===== src/rtl/car_sensor_conditioner.sv =====
// car_sensor_conditioner: synchronizes and debounces the loop detector, latches the CARS request
// until the local road is served, and keeps a saturating vehicle tally.
module car_sensor_conditioner #(
    parameter int DEBOUNCE_CYCLES = 4,
    parameter int HOLD_CYCLES     = 16,
    parameter int COUNT_WIDTH     = 8
) (
    input  logic                   clk,
    input  logic                   reset,
    input  logic                   SENSOR_RAW,
    input  logic                   LOCAL_GREEN,
    input  logic                   COUNT_CLEAR,
    output logic                   CARS,
    output logic                   VEHICLE_PRESENT,
    output logic [COUNT_WIDTH-1:0] VEHICLE_COUNT
);
    localparam int MAXC = DEBOUNCE_CYCLES > HOLD_CYCLES ? DEBOUNCE_CYCLES : HOLD_CYCLES;
    localparam int DW   = $clog2(MAXC) + 1;
    typedef enum logic [1:0] {IDLE, QUALIFY, PRESENT, RELEASE} state_t;
    state_t        state;
    logic          s1, s2;
    logic [DW-1:0] dbc;
    logic          arrival;
    assign arrival         = state == QUALIFY && s2 && dbc == DW'(DEBOUNCE_CYCLES - 1);
    assign VEHICLE_PRESENT = state == PRESENT || state == RELEASE;
    always_ff @(posedge clk) begin
        if (reset) begin
            s1            <= 1'b0;
            s2            <= 1'b0;
            state         <= IDLE;
            dbc           <= '0;
            CARS          <= 1'b0;
            VEHICLE_COUNT <= '0;
        end else begin
            s1 <= SENSOR_RAW;
            s2 <= s1;
            case (state)
                IDLE:
                    if (s2) begin
                        state <= QUALIFY;
                        dbc   <= DW'(1);
                    end
                QUALIFY:
                    if (!s2) state <= IDLE;
                    else if (arrival) state <= PRESENT;
                    else dbc <= dbc + DW'(1);
                PRESENT:
                    if (!s2) begin
                        state <= RELEASE;
                        dbc   <= DW'(1);
                    end
                RELEASE:
                    if (s2) state <= PRESENT;
                    else if (dbc == DW'(HOLD_CYCLES - 1)) state <= IDLE;
                    else dbc <= dbc + DW'(1);
                default: state <= IDLE;
            endcase
            // the request is only retired once the road is clear and has been served
            if (arrival) CARS <= 1'b1;
            else if (state == IDLE && LOCAL_GREEN) CARS <= 1'b0;
            if (COUNT_CLEAR) VEHICLE_COUNT <= arrival ? COUNT_WIDTH'(1) : '0;
            else if (arrival && !(&VEHICLE_COUNT)) VEHICLE_COUNT <= VEHICLE_COUNT + COUNT_WIDTH'(1);
        end
    end
endmodule

===== config.mk =====
export PLATFORM = ihp-sg13g2
export DESIGN_NAME = car_sensor_conditioner
export DESIGN_NICKNAME = d
export VERILOG_FILES = /design/src/rtl/car_sensor_conditioner.sv
export SDC_FILE = /design/constraint.sdc
export NUM_CORES = 1
export LEC_CHECK = 0
export ABC_AREA = 1
export BUFFER_PORTS_ARGS = -buffer_cell sg13g2_buf_4
export CORE_AREA = 20 20 83 86
export CTS_BUF_LIST = sg13g2_buf_2
export CTS_CLUSTER_DIAMETER = 60
export DETAILED_ROUTE_END_ITERATION = 6
export DIE_AREA = 0 0 103 106
export HOLD_SLACK_MARGIN = 0.08
export PLACE_DENSITY = 0.72
export SLEW_MARGIN = 20
export SYNTH_ARGS = -nofsm -noshare
export SYNTH_HDL_FRONTEND = slang
export SYNTH_SLANG_ARGS = --single-unit

===== constraint.sdc =====
create_clock -name clk -period 0.9 [get_ports clk]
set_input_delay 0.18 -clock clk [delete_from_list [all_inputs] [get_ports clk]]
set_output_delay 0.18 -clock clk [all_outputs]
set_load 0.005 [all_outputs]

Word-level counts from Yosys, hierarchy flattened
Cells that the tools add are included.
Widths: inputs -> output; s select.
- add/sub/neg operators: 2
- eq/ne operators: 13
- multiplexer cells: 19
- reduce and logical (&&, ||, !) cells: 12
- operators with widths (cell ; number):
    $mux 5 ; 6
    $pmux 5 s4 ; 1
    $mux 8 ; 2
    $mux 2 ; 6
    $ne 2x2->1 const B ; 6
    $add 8x1->8 const B ; 1
    $pmux 2 s4 ; 1
    $reduce_and 8->1 ; 1
    $reduce_and 6->1 ; 1
    $add 5x1->5 const B ; 1
    $eq 5x2->1 const B ; 1
    $eq 5x4->1 const B ; 1
    $eq 2x2->1 const B ; 2
    $logic_and 1x1->1 ; 4
    $reduce_and 4->1 ; 1
    $reduce_bool 2->1 ; 2
    $mux 1 ; 3
    $ne 3x2->1 const B ; 1
    $ne 3x3->1 const B ; 1
    $eq 2x1->1 const B ; 1
    $logic_not 2->1 ; 1
    $logic_not 1->1 ; 1
    $logic_or 1x1->1 ; 1
- bits in registers: 18
- logic and storage cells: 52

Depth between registers and ports, before layout
Gate-level depths: netlist of the first run.
- depth in word-level cells: 6
- depth in mapped cells: 8
- mapped depth without buffers: 8

Least setup slack after synthesis of the first run
No wires, ideal clock.
- path type: register to register
- start point: reg VEHICLE_COUNT[0]
- end point: reg VEHICLE_COUNT[0]
- library setup time: 0.126 ns
- data arrival time: 0.838 ns
- required time: 0.774 ns
- setup slack: -0.064 ns
- cell stages (with the launch flop): 8
- buffers on the path: 0
- period minus slack after synthesis: 0.964 ns
- cells stage by stage: dfrbpq_1 -> nand2_2 -> nor2_2 -> nand4_1 -> nand2_2 -> nand2_1 -> nand2_1 -> a21oi_2
- cells in the longest elaborated chain, start to end: 4
- elaborated cells between the ends (all ways): 7
- classes of those cells: 1 x add/sub; 2 x mux; 4 x reduce/logical
- RTL lines (what ; line ; text):
    start: declaration ; 15 ; output logic [COUNT_WIDTH-1:0] VEHICLE_COUNT
    start signal: assignment ; 61 ; if (COUNT_CLEAR) VEHICLE_COUNT <= arrival ? COUNT_WIDTH'(1) : '0;
    start signal: assignment ; 62 ; else if (arrival && !(&VEHICLE_COUNT)) VEHICLE_COUNT <= VEHICLE_COUNT + COUNT_WIDTH'(1);
    parallel branches: the longest is 4 deep, another holds $add 8x1->8 ; - ;
Several ways; the timed one is not identified. The select of a mux whose other input is x is not followed.
A chain may end at the register's enable or synchronous reset.

Worst setup path in the final report of the first run
- start point: reg dbc[0]
- end point: reg VEHICLE_COUNT[6]
- cells in the longest elaborated chain, start to end: 4
- RTL lines (what ; line ; text):
    start: declaration ; 22 ; logic [DW-1:0] dbc;
    start signal: assignment ; 46 ; else dbc <= dbc + DW'(1);
    start signal: assignment ; 55 ; else dbc <= dbc + DW'(1);
    $eq 5x2->1 ; 24 ; assign arrival = state == QUALIFY && s2 && dbc == DW'(DEBOUNCE_CYCLES - 1);
    $logic_and 1x1->1 ; 24 ;
    $logic_and 1x1->1 ; 62 ;
    $reduce_bool 2->1 (no line) ; - ;
No other way between the ends.

==> results of run 1 <==
## repair_timing
item / 4_1_cts / 5_1_grt
resized for setup: 15 / 12
hold buffers: 0 / 0
setup buffers: 7 / 8
setup endpoints to repair: 15 / 16
pin swaps: 6 / 7
## kinds of logic after synthesis
kind of cell,count (synthesis),synth area share [%]
flops,18,50.0
buf+inv,19,5.97
other cells,1,0.412
simple gates,68,32.7
compound gates,20,10.9
## power by group
group / switching (mW) / internal [mW]
Sequential: 0.00448 / 1.09
Clock: 0.179 / 0.138
Combinational: 0.0517 / 0.0330
Total: 0.236 / 1.26
## area by class of cell
cell class | instances | area (µm²)
Multi-Input combinational cell | 88 | 853
Sequential cell | 18 | 894
Inverter | 18 | 102
Fill cell | 204 | 1220
Clock buffer | 6 | 54.4
Timing Repair Buffer | 55 | 508
Clock inverter | 2 | 10.9
Tie cell | 18 | 131
## how the worst min path moves through the flow
stage          slack (ps)   from  cells past startpoint          endpoint
2_1_floorplan         250     s1                      1                s2
3_3_place_gp          250     s1                      1                s2
3_5_place_dp          260     s1                      1                s2
4_1_cts               130  reset                      2  VEHICLE_COUNT[0]
5_1_grt               120  reset                      2  VEHICLE_COUNT[0]
6_report              140  reset                      2  VEHICLE_COUNT[0]
## layout by cell type, fill, tap and decap left out, types with 2 or more instances in the layout
master	n
a21oi_1	12
buf_1	37
dfrbpq_2	7
nand2_1	10
buf_2	10
dfrbpq_1	11
tiehi	18
nor3_1	2
a21oi_2	3
buf_4	14
nor2b_1	3
inv_2	2
nor2_1	11
o21ai_1	4
nor2_2	4
nand3_1	12
nor3_2	3
nand2_2	18
nand4_1	3
inv_1	18
## sequential cells by signal, summed over array words and instances (netlist names)
name / cells
CARS: 1
s1: 1
dbc: 5
state: 2
VEHICLE_COUNT: 8
s2: 1
## stage by stage
step | setup TNS [ps] | util [%]
2_1_floorplan | -38.1 | -
3_3_place_gp | -306 | 60.8
3_5_place_dp | -732 | 60.8
4_1_cts | -710 | 65.3
5_1_grt | -2520 | 67.6
6_report | -1240 | 67.6
## worst reg2reg max path: stages (launching register included)
cell,delay [ps]
dfrbpq_2,210
nand2_2,70
inv_2,50
nand3_1,90
nor2b_2,140
buf_1,110
buf_2,80
nand3_1,80
nand2_1,40
a21oi_1,30
## layer usage
| layer | vias up | track usage, % | wire [µm] |
|---|---|---|---|
| Metal1 | 563 | - | - |
| Metal2 | 444 | 13.4 | 1960 |
| Metal3 | 36 | 7.41 | 1420 |
| Metal4 | 0 | 0.138 | 171 |
| Metal5 | - | 0 | 0 |
==> impl_metrics.json, run 1 <==
{
  "vdd_drop_max_mv": 8.19,
  "die_w_um": 103,
  "crit_type": "flip-flop to flip-flop",
  "drc": 0,
  "cpMaxStageDelayCell": "dfrbpq_2",
  "clk_path_buf_depth": 2,
  "antenna_found_initial": 0,
  "layout_setup_ws_ps": -108,
  "cts_buffers": 5,
  "area_growth_pct": 44.8,
  "cts_tree": "done",
  "drive_gt1_share_pct": 30.2,
  "cpMostUsedCell": "nand3_1",
  "drv_fanout": 0,
  "core_area_um2": 3770,
  "critPathCaptureType": "flip-flop",
  "timing.rr.end": "VEHICLE_COUNT[6]",
  "synth_seq_area_share_pct": 50.0,
  "path_buf_inv": 3,
  "synth.avg_cell_area_um2": 14.0,
  "drt_iter0_markers": 55,
  "clk_latency_ps": 190,
  "path_delay_family": "simple AND/OR/NAND/NOR gates",
  "holdWs_ps": 141,
  "place_area_um2": 2290,
  "dp_cells": 183,
  "io_buffer_count": 14,
  "viasPerCell": 5.09,
  "ff2ff_path_depth": 9,
  "failed_checks": "negative setup slack",
  "crit_path_start_kind": "flip-flop",
  "grt_pass1_wl_um": 5940,
  "grt_pass1_vias": 1032,
  "maxSlewViolCount": 0,
  "fin_cells": 205,
  "worstPathCellList": "nand2_2 -> inv_2 -> nand3_1 -> nor2b_2 -> buf_1 -> buf_2 -> nand3_1 -> nand2_1 -> a21oi_1",
  "rsz0062_at_grt": "yes",
  "grt_overflow_total": 0,
  "yosys.cell_types.count": 19,
  "synth-seq-cells": 18,
  "ios": 15,
  "crit_arrival_ps": 1080,
  "max_stage_delay_ps": 210,
  "place_congestion": 0.499,
  "grt_max_degree": 9,
  "ys.warnings.count": 1,
  "max_cap_violations": 0,
  "cts_root_buffer": "buf_2",
  "min_period_over_period_pct": 112,
  "cts_max_level": 2,
  "cp-startpoint": "dbc[0]",
  "yosysTopAreaCell": "dfrbpq_1",
  "setup_viol": 16,
  "fin_area_um2": 2550,
  "fmax_ghz": 0.992,
  "synth.cell_area_um2": 1760,
  "regToRegSetupSlack_ps": -110,
  "rows": 16,
  "max-slew-margin-rel_pct": 92.0,
  "clock_skew_ps": 4.49,
  "p_total_mw": 1.50,
  "ys_top_cells_by_count": "nand2_1, dfrbpq_1, inv_1",
  "netlist_instances": 126,
  "leakage_nw": 86.1,
  "synth_top_cell_area_share_pct": 50.0,
  "first_pass_iters": 4,
  "cp_num_cells": 9,
  "status": "complete, but fails checks",
  "routed_wl_um": 3550,
  "final_antenna_net_count": 0,
  "wire_per_inst_um": 17.3,
  "grtUsageTotal_pct": 5.01,
  "die_h_um": 106,
  "power_density_nw_per_um2": 587,
  "dr_total_vias": 1043,
  "worst_setup_hold_path_clk_slew_ps": 60,
  "fin_nets": 209,
  "place_hpwl_um": 2620,
  "critical_path.max_fanout": 7,
  "hp-class": "primary input to flip-flop",
  "hold_violations": 0,
  "dieArea_um2": 10900,
  "crit_end": "VEHICLE_COUNT[6]",
  "period_needed_ps": 1010,
  "antennaDiodeCount": 0,
  "initial_core_util_pct": 46.7,
  "synth_most_common_cell": "nand2_1",
  "dp_slack_ps": -67.3,
  "r2r_start": "dbc[0]",
  "synth_ff_type": "dfrbpq_1",
  "cts_sinks": 18,
  "tap_cells": 0,
  "yosys-top-cells-area": "dfrbpq_1, nand2_1, a21oi_1, nand3_1, inv_1",
  "worstMarginPinSlew_ps": 201,
  "required_ps": 970
}
(Power assumes the default switching activity.)
==> run 2: changes to the inputs <==
- CELL_PAD_IN_SITES_DETAIL_PLACEMENT: default -> 1
- CELL_PAD_IN_SITES_GLOBAL_PLACEMENT: default -> 2
- CORE_AREA: 20 20 83 86 -> 20 20 95 98
- DIE_AREA: 0 0 103 106 -> 0 0 115 118
- PLACE_DENSITY: 0.72 -> 0.79
==> run 2 against run 1 <==
Effect of this change: the run still ends with negative setup slack unresolved; combinational power increased by 5.5%; register-to-register slack got worse by 40 ps; maximum frequency decreased by 3.9%; sequential power about the same; clock power increased by 7.9%; routed wire length increased by 17%.
==> impl_metrics.json, run 2 (synthesis results as in run 1) <==
{
  "layout_setup_ws_ps": -148,
  "viasPerCell": 5.20,
  "clk_latency_ps": 200,
  "grt_overflow_total": 0,
  "leakage_nw": 162,
  "antennaDiodeCount": 0,
  "die_w_um": 115,
  "final_cell_mix": "buf_1, tiehi, nand2_2, inv_1, buf_4",
  "dr_total_vias": 1040,
  "final_antenna_net_count": 0,
  "max_cap_violations": 0,
  "fmax_ghz": 0.954,
  "drive_gt1_share_pct": 32.0,
  "timing.rr.end": "dbc[0]",
  "antenna_found_initial": 0,
  "required_ps": 970,
  "grt_max_degree": 9,
  "wl_metal2_um": 2370,
  "hold_violations": 0,
  "fin_cells": 200,
  "cts_max_level": 2,
  "vdd_drop_max_mv": 5.09,
  "min_period_over_period_pct": 116,
  "grt_pass1_wl_um": 6570,
  "clk_path_buf_depth": 2,
  "drv_fanout": 0,
  "fin_nets": 204,
  "biggestRegsByFlops": "VEHICLE_COUNT x8, dbc x5, state x2",
  "initial_core_util_pct": 33.0,
  "first_pass_iters": 4,
  "fin_area_um2": 2530,
  "cts_buffers": 5,
  "fin_util_pct": 47.4,
  "cts_hold_buf": 0,
  "routed-wl-metal3_um": 1690,
  "cts_root_buffer": "buf_2",
  "largest_reg_flops": 8,
  "status": "complete, but fails checks",
  "drt_iter0_markers": 36,
  "ff2ff_path_depth": 7,
  "crit_type": "flip-flop to flip-flop",
  "period_needed_ps": 1050,
  "rows": 19,
  "whs_path_depth": 2,
  "place_hpwl_um": 3160,
  "holdPathEnd": "VEHICLE_COUNT[0]",
  "setup_viol": 16,
  "wire_per_inst_um": 20.7,
  "max-slew-margin-rel_pct": 93.0,
  "place_congestion": 0.495,
  "grt_pass1_vias": 1056,
  "critPathCaptureType": "flip-flop",
  "critical_path.max_fanout": 7,
  "place_area_um2": 2310,
  "worst_setup_hold_path_clk_slew_ps": 80,
  "tap_cells": 0,
  "io_buffer_count": 14,
  "worstMarginPinSlew_ps": 176,
  "grtUsageTotal_pct": 4.50,
  "dp_cells": 184,
  "clock_skew_ps": 18.4,
  "min_from": "reset",
  "crit_arrival_ps": 1120,
  "regToRegSetupSlack_ps": -150,
  "die_h_um": 118,
  "failed_checks": "negative setup slack",
  "maxSlewViolCount": 0,
  "power_density_nw_per_um2": 602,
  "final_common_cell": "buf_1",
  "routed_wl_um": 4140,
  "drc": 0,
  "wl_metal4_um": 83,
  "dieArea_um2": 13600,
  "cts_tree": "done",
  "area_growth_pct": 43.6,
  "p_total_mw": 1.52,
  "cts_sinks": 18,
  "hp-class": "primary input to flip-flop",
  "rsz0062_at_grt": "yes",
  "r2r_start": "dbc[2]",
  "crit_path_start_kind": "flip-flop",
  "regMostFlops": "VEHICLE_COUNT",
  "ios": 15,
  "core_area_um2": 5340
}
## run 2: how the worst max path moves through the flow
stage / from / end / cells after the start
floorplan: VEHICLE_COUNT[0] / VEHICLE_COUNT[0] / 7
global placement: dbc[2] / dbc[3] / 7
detailed placement: dbc[2] / dbc[1] / 7
CTS: dbc[2] / dbc[1] / 7
global route: dbc[2] / dbc[0] / 7
finish: dbc[2] / dbc[0] / 7
## run 2: where the power goes
part,internal (mW),switching (mW)
combinational,0.0345,0.0549
clock,0.139,0.205
sequential,1.09,0.00429
total,1.26,0.264
## run 2: what timing repair did
action,in CTS,in global routing
pin swaps,7,7
setup buffers,4,6
gates resized for setup,16,12
endpoints found under the hold margin,0,0
endpoints found under the setup margin,16,16
## run 2: layout make-up
cell class | count | area (µm²)
fillers | 410 | 2810
flip-flops and latches | 18 | 891
multi-input cells | 88 | 864
repair buffers | 50 | 477
tie cells | 18 | 131
inverters | 18 | 105
clock buffers | 6 | 54.4
clock inverters | 2 | 10.9
## run 2: stage by stage
stage / hold WS, ps / setup WS (ps) / setup TNS, ps
4_1_cts: 128 / -98.7 / -1120
3_5_place_dp: 256 / -153 / -1190
5_1_grt: 112 / -245 / -3070
2_1_floorplan: 246 / -26.6 / -38.1
6_report: 131 / -148 / -1570
3_3_place_gp: 254 / -78.6 / -520
## run 2: per-layer routing
metal | up-vias | share of wire [%] | global-route usage, %
Metal1 | 549 | - | -
Metal3 | 21 | 41 | 7.10
Metal4 | 0 | 2.0 | 0.275
Metal5 | - | 0 | 0
Metal2 | 470 | 57 | 11.0
## run 2: worst max-delay path, stage by stage, from the launching register on
cell	delay, ps
dfrbpq_2	210
buf_2	80
nor2_2	40
nand4_1	170
nand2_2	140
nand2_2	150
nand2_1	60
a21oi_1	50
==> run 3: changes to the inputs <==
- BUFFER_PORTS_ARGS: -buffer_cell sg13g2_buf_4 -> default
- CORE_AREA: 20 20 95 98 -> 20 20 91 94
- DIE_AREA: 0 0 115 118 -> 0 0 111 114
- DONT_BUFFER_PORTS: default -> 1
- PLACE_DENSITY: 0.79 -> 0.8
==> run 3 against run 2 <==
Effect of this change: the flow still finishes with violations (negative setup slack); worst hold slack got worse by 100 ps; clock-buffer cell count stayed put; global-route usage increased by 0.15 points; register-to-register slack is essentially flat; cell count shrank 5.5%; sequential power is essentially flat; critical path depth grew 1; clock power shrank 4%; largest cell class unchanged; highest routed layer unchanged.
==> impl_metrics.json, run 3 (synthesis results as in run 1) <==
{
  "cts_buffers": 5,
  "final_antenna_net_count": 0,
  "largest_reg_flops": 8,
  "cts_root_buffer": "buf_2",
  "grtUsageTotal_pct": 4.65,
  "dieArea_um2": 12700,
  "max-slew-margin-rel_pct": 91.3,
  "leakage_nw": 136,
  "layout_setup_ws_ps": -155,
  "rows": 18,
  "initial_core_util_pct": 36.7,
  "hold_violations": 0,
  "clk_path_buf_depth": 2,
  "dr_total_vias": 970,
  "drt_iter0_markers": 42,
  "min_period_over_period_pct": 117,
  "regMostFlops": "VEHICLE_COUNT",
  "critical_path.max_fanout": 7,
  "die_w_um": 111,
  "first_pass_iters": 4,
  "viasPerCell": 5.13,
  "critPathCaptureType": "flip-flop",
  "cts_tree": "done",
  "tap_cells": 0,
  "worst_setup_hold_path_clk_slew_ps": 60,
  "worstMarginPinSlew_ps": 219,
  "drv_fanout": 0,
  "fin_util_pct": 49.8,
  "antennaDiodeCount": 0,
  "regToRegSetupSlack_ps": -160,
  "place_area_um2": 2110,
  "antenna_found_initial": 0,
  "routed_wl_um": 3900,
  "fmax_ghz": 0.948,
  "power_density_nw_per_um2": 624,
  "cpMaxStageDelayCell": "dfrbpq_1",
  "core_area_um2": 4800,
  "r2r_start": "dbc[1]",
  "holdWs_ps": 26.6,
  "period_needed_ps": 1060,
  "die_h_um": 114,
  "dp_slack_ps": -147,
  "place_congestion": 0.492,
  "io_buffer_count": 0,
  "wire_per_inst_um": 20.6,
  "cts_hold_buf": 2,
  "cp_num_cells": 8,
  "fin_area_um2": 2390,
  "ff2ff_path_depth": 8,
  "drc": 0,
  "final_common_cell": "buf_1",
  "vdd_drop_max_mv": 2.67,
  "grt_pass1_wl_um": 6290,
  "ios": 15,
  "clock_skew_ps": 3.22,
  "crit_arrival_ps": 1140,
  "min_from": "reset",
  "setup_viol": 16,
  "required_ps": 990,
  "failed_checks": "negative setup slack",
  "grt_overflow_total": 0,
  "crit_path_start_kind": "flip-flop",
  "area_growth_pct": 35.7,
  "status": "complete, but fails checks",
  "cpMostUsedCell": "nand2_2",
  "biggestRegsByFlops": "VEHICLE_COUNT x8, dbc x5, state x2",
  "drive_gt1_share_pct": 25.4,
  "hp-class": "primary input to flip-flop",
  "grt_max_degree": 13,
  "fin_setup_tns_ps": -1880,
  "path_buf_inv": 2,
  "whs_path_depth": 1,
  "timing.rr.end": "dbc[2]",
  "cts_max_level": 2,
  "rsz0062_at_grt": "yes",
  "fin_nets": 193,
  "max_cap_violations": 0,
  "max_stage_delay_ps": 200,
  "grt_pass1_vias": 985,
  "worstPathCellList": "nand2_2 -> inv_2 -> buf_1 -> nand4_1 -> nand2_2 -> nand2_2 -> nand2_1 -> a21oi_1",
  "path_delay_family": "simple AND/OR/NAND/NOR gates",
  "place_hpwl_um": 2990,
  "maxSlewViolCount": 0,
  "clk_latency_ps": 200,
  "crit_type": "flip-flop to flip-flop",
  "holdPathEnd": "dbc[3]",
  "cts_sinks": 18,
  "final_cell_mix": "buf_1, tiehi, inv_1"
}
[run 3: changes by cell type in the layout (fill, tap and decap cells not counted), sizes merged]
cell         change
buf             -13
dlygate4sd3      +2
[run 3: stage by stage]
step / power, mW / cells
5_1_grt: 1.56 / 189
2_1_floorplan: 1.15 / 143
6_report: 1.49 / 189
4_1_cts: 1.50 / 187
3_5_place_dp: 1.17 / 172
3_3_place_gp: 1.17 / 172
[run 3: worst max-delay path by stage]
| stage | endpoint | slack [ps] | startpoint |
|---|---|---|---|
| after floorplan | VEHICLE_COUNT[0] | -30 | VEHICLE_COUNT[0] |
| after global placement | dbc[4] | -120 | dbc[1] |
| after detailed placement | VEHICLE_COUNT[2] | -150 | state[1] |
| after CTS | dbc[0] | -150 | dbc[0] |
| after global routing | dbc[0] | -270 | dbc[1] |
| final | dbc[2] | -160 | dbc[1] |
[run 3: repair_timing]
item / CTS / global route
cloned: 0 / 0
hold endpoints to repair: 10 / 8
resized for setup: 14 / 15
pin swaps: 9 / 4
setup buffers: 7 / 3
setup endpoints to repair: 16 / 16
[run 3: report_power, final]
part	internal [mW]	total (mW)	switching, mW
combinational	0.0253	0.0688	0.0435
sequential	1.09	1.09	0.00498
clock	0.138	0.329	0.191
total	1.25	1.49	0.239
[run 3: area by class of cell]
class	count	area (µm²)
Tie cell	18	131
Timing Repair Buffer	39	339
Clock inverter	2	10.9
Clock buffer	6	54.4
Sequential cell	18	887
Inverter	18	107
Multi-Input combinational cell	88	864
Fill cell	377	2410
[run 3: per-layer routing]
metal   vias up  wire length, µm  track usage, %
Metal5        -                0               0
Metal4        0               31               0
Metal1      531                -               -
Metal2      433             2390            13.6
Metal3        6             1480            6.16
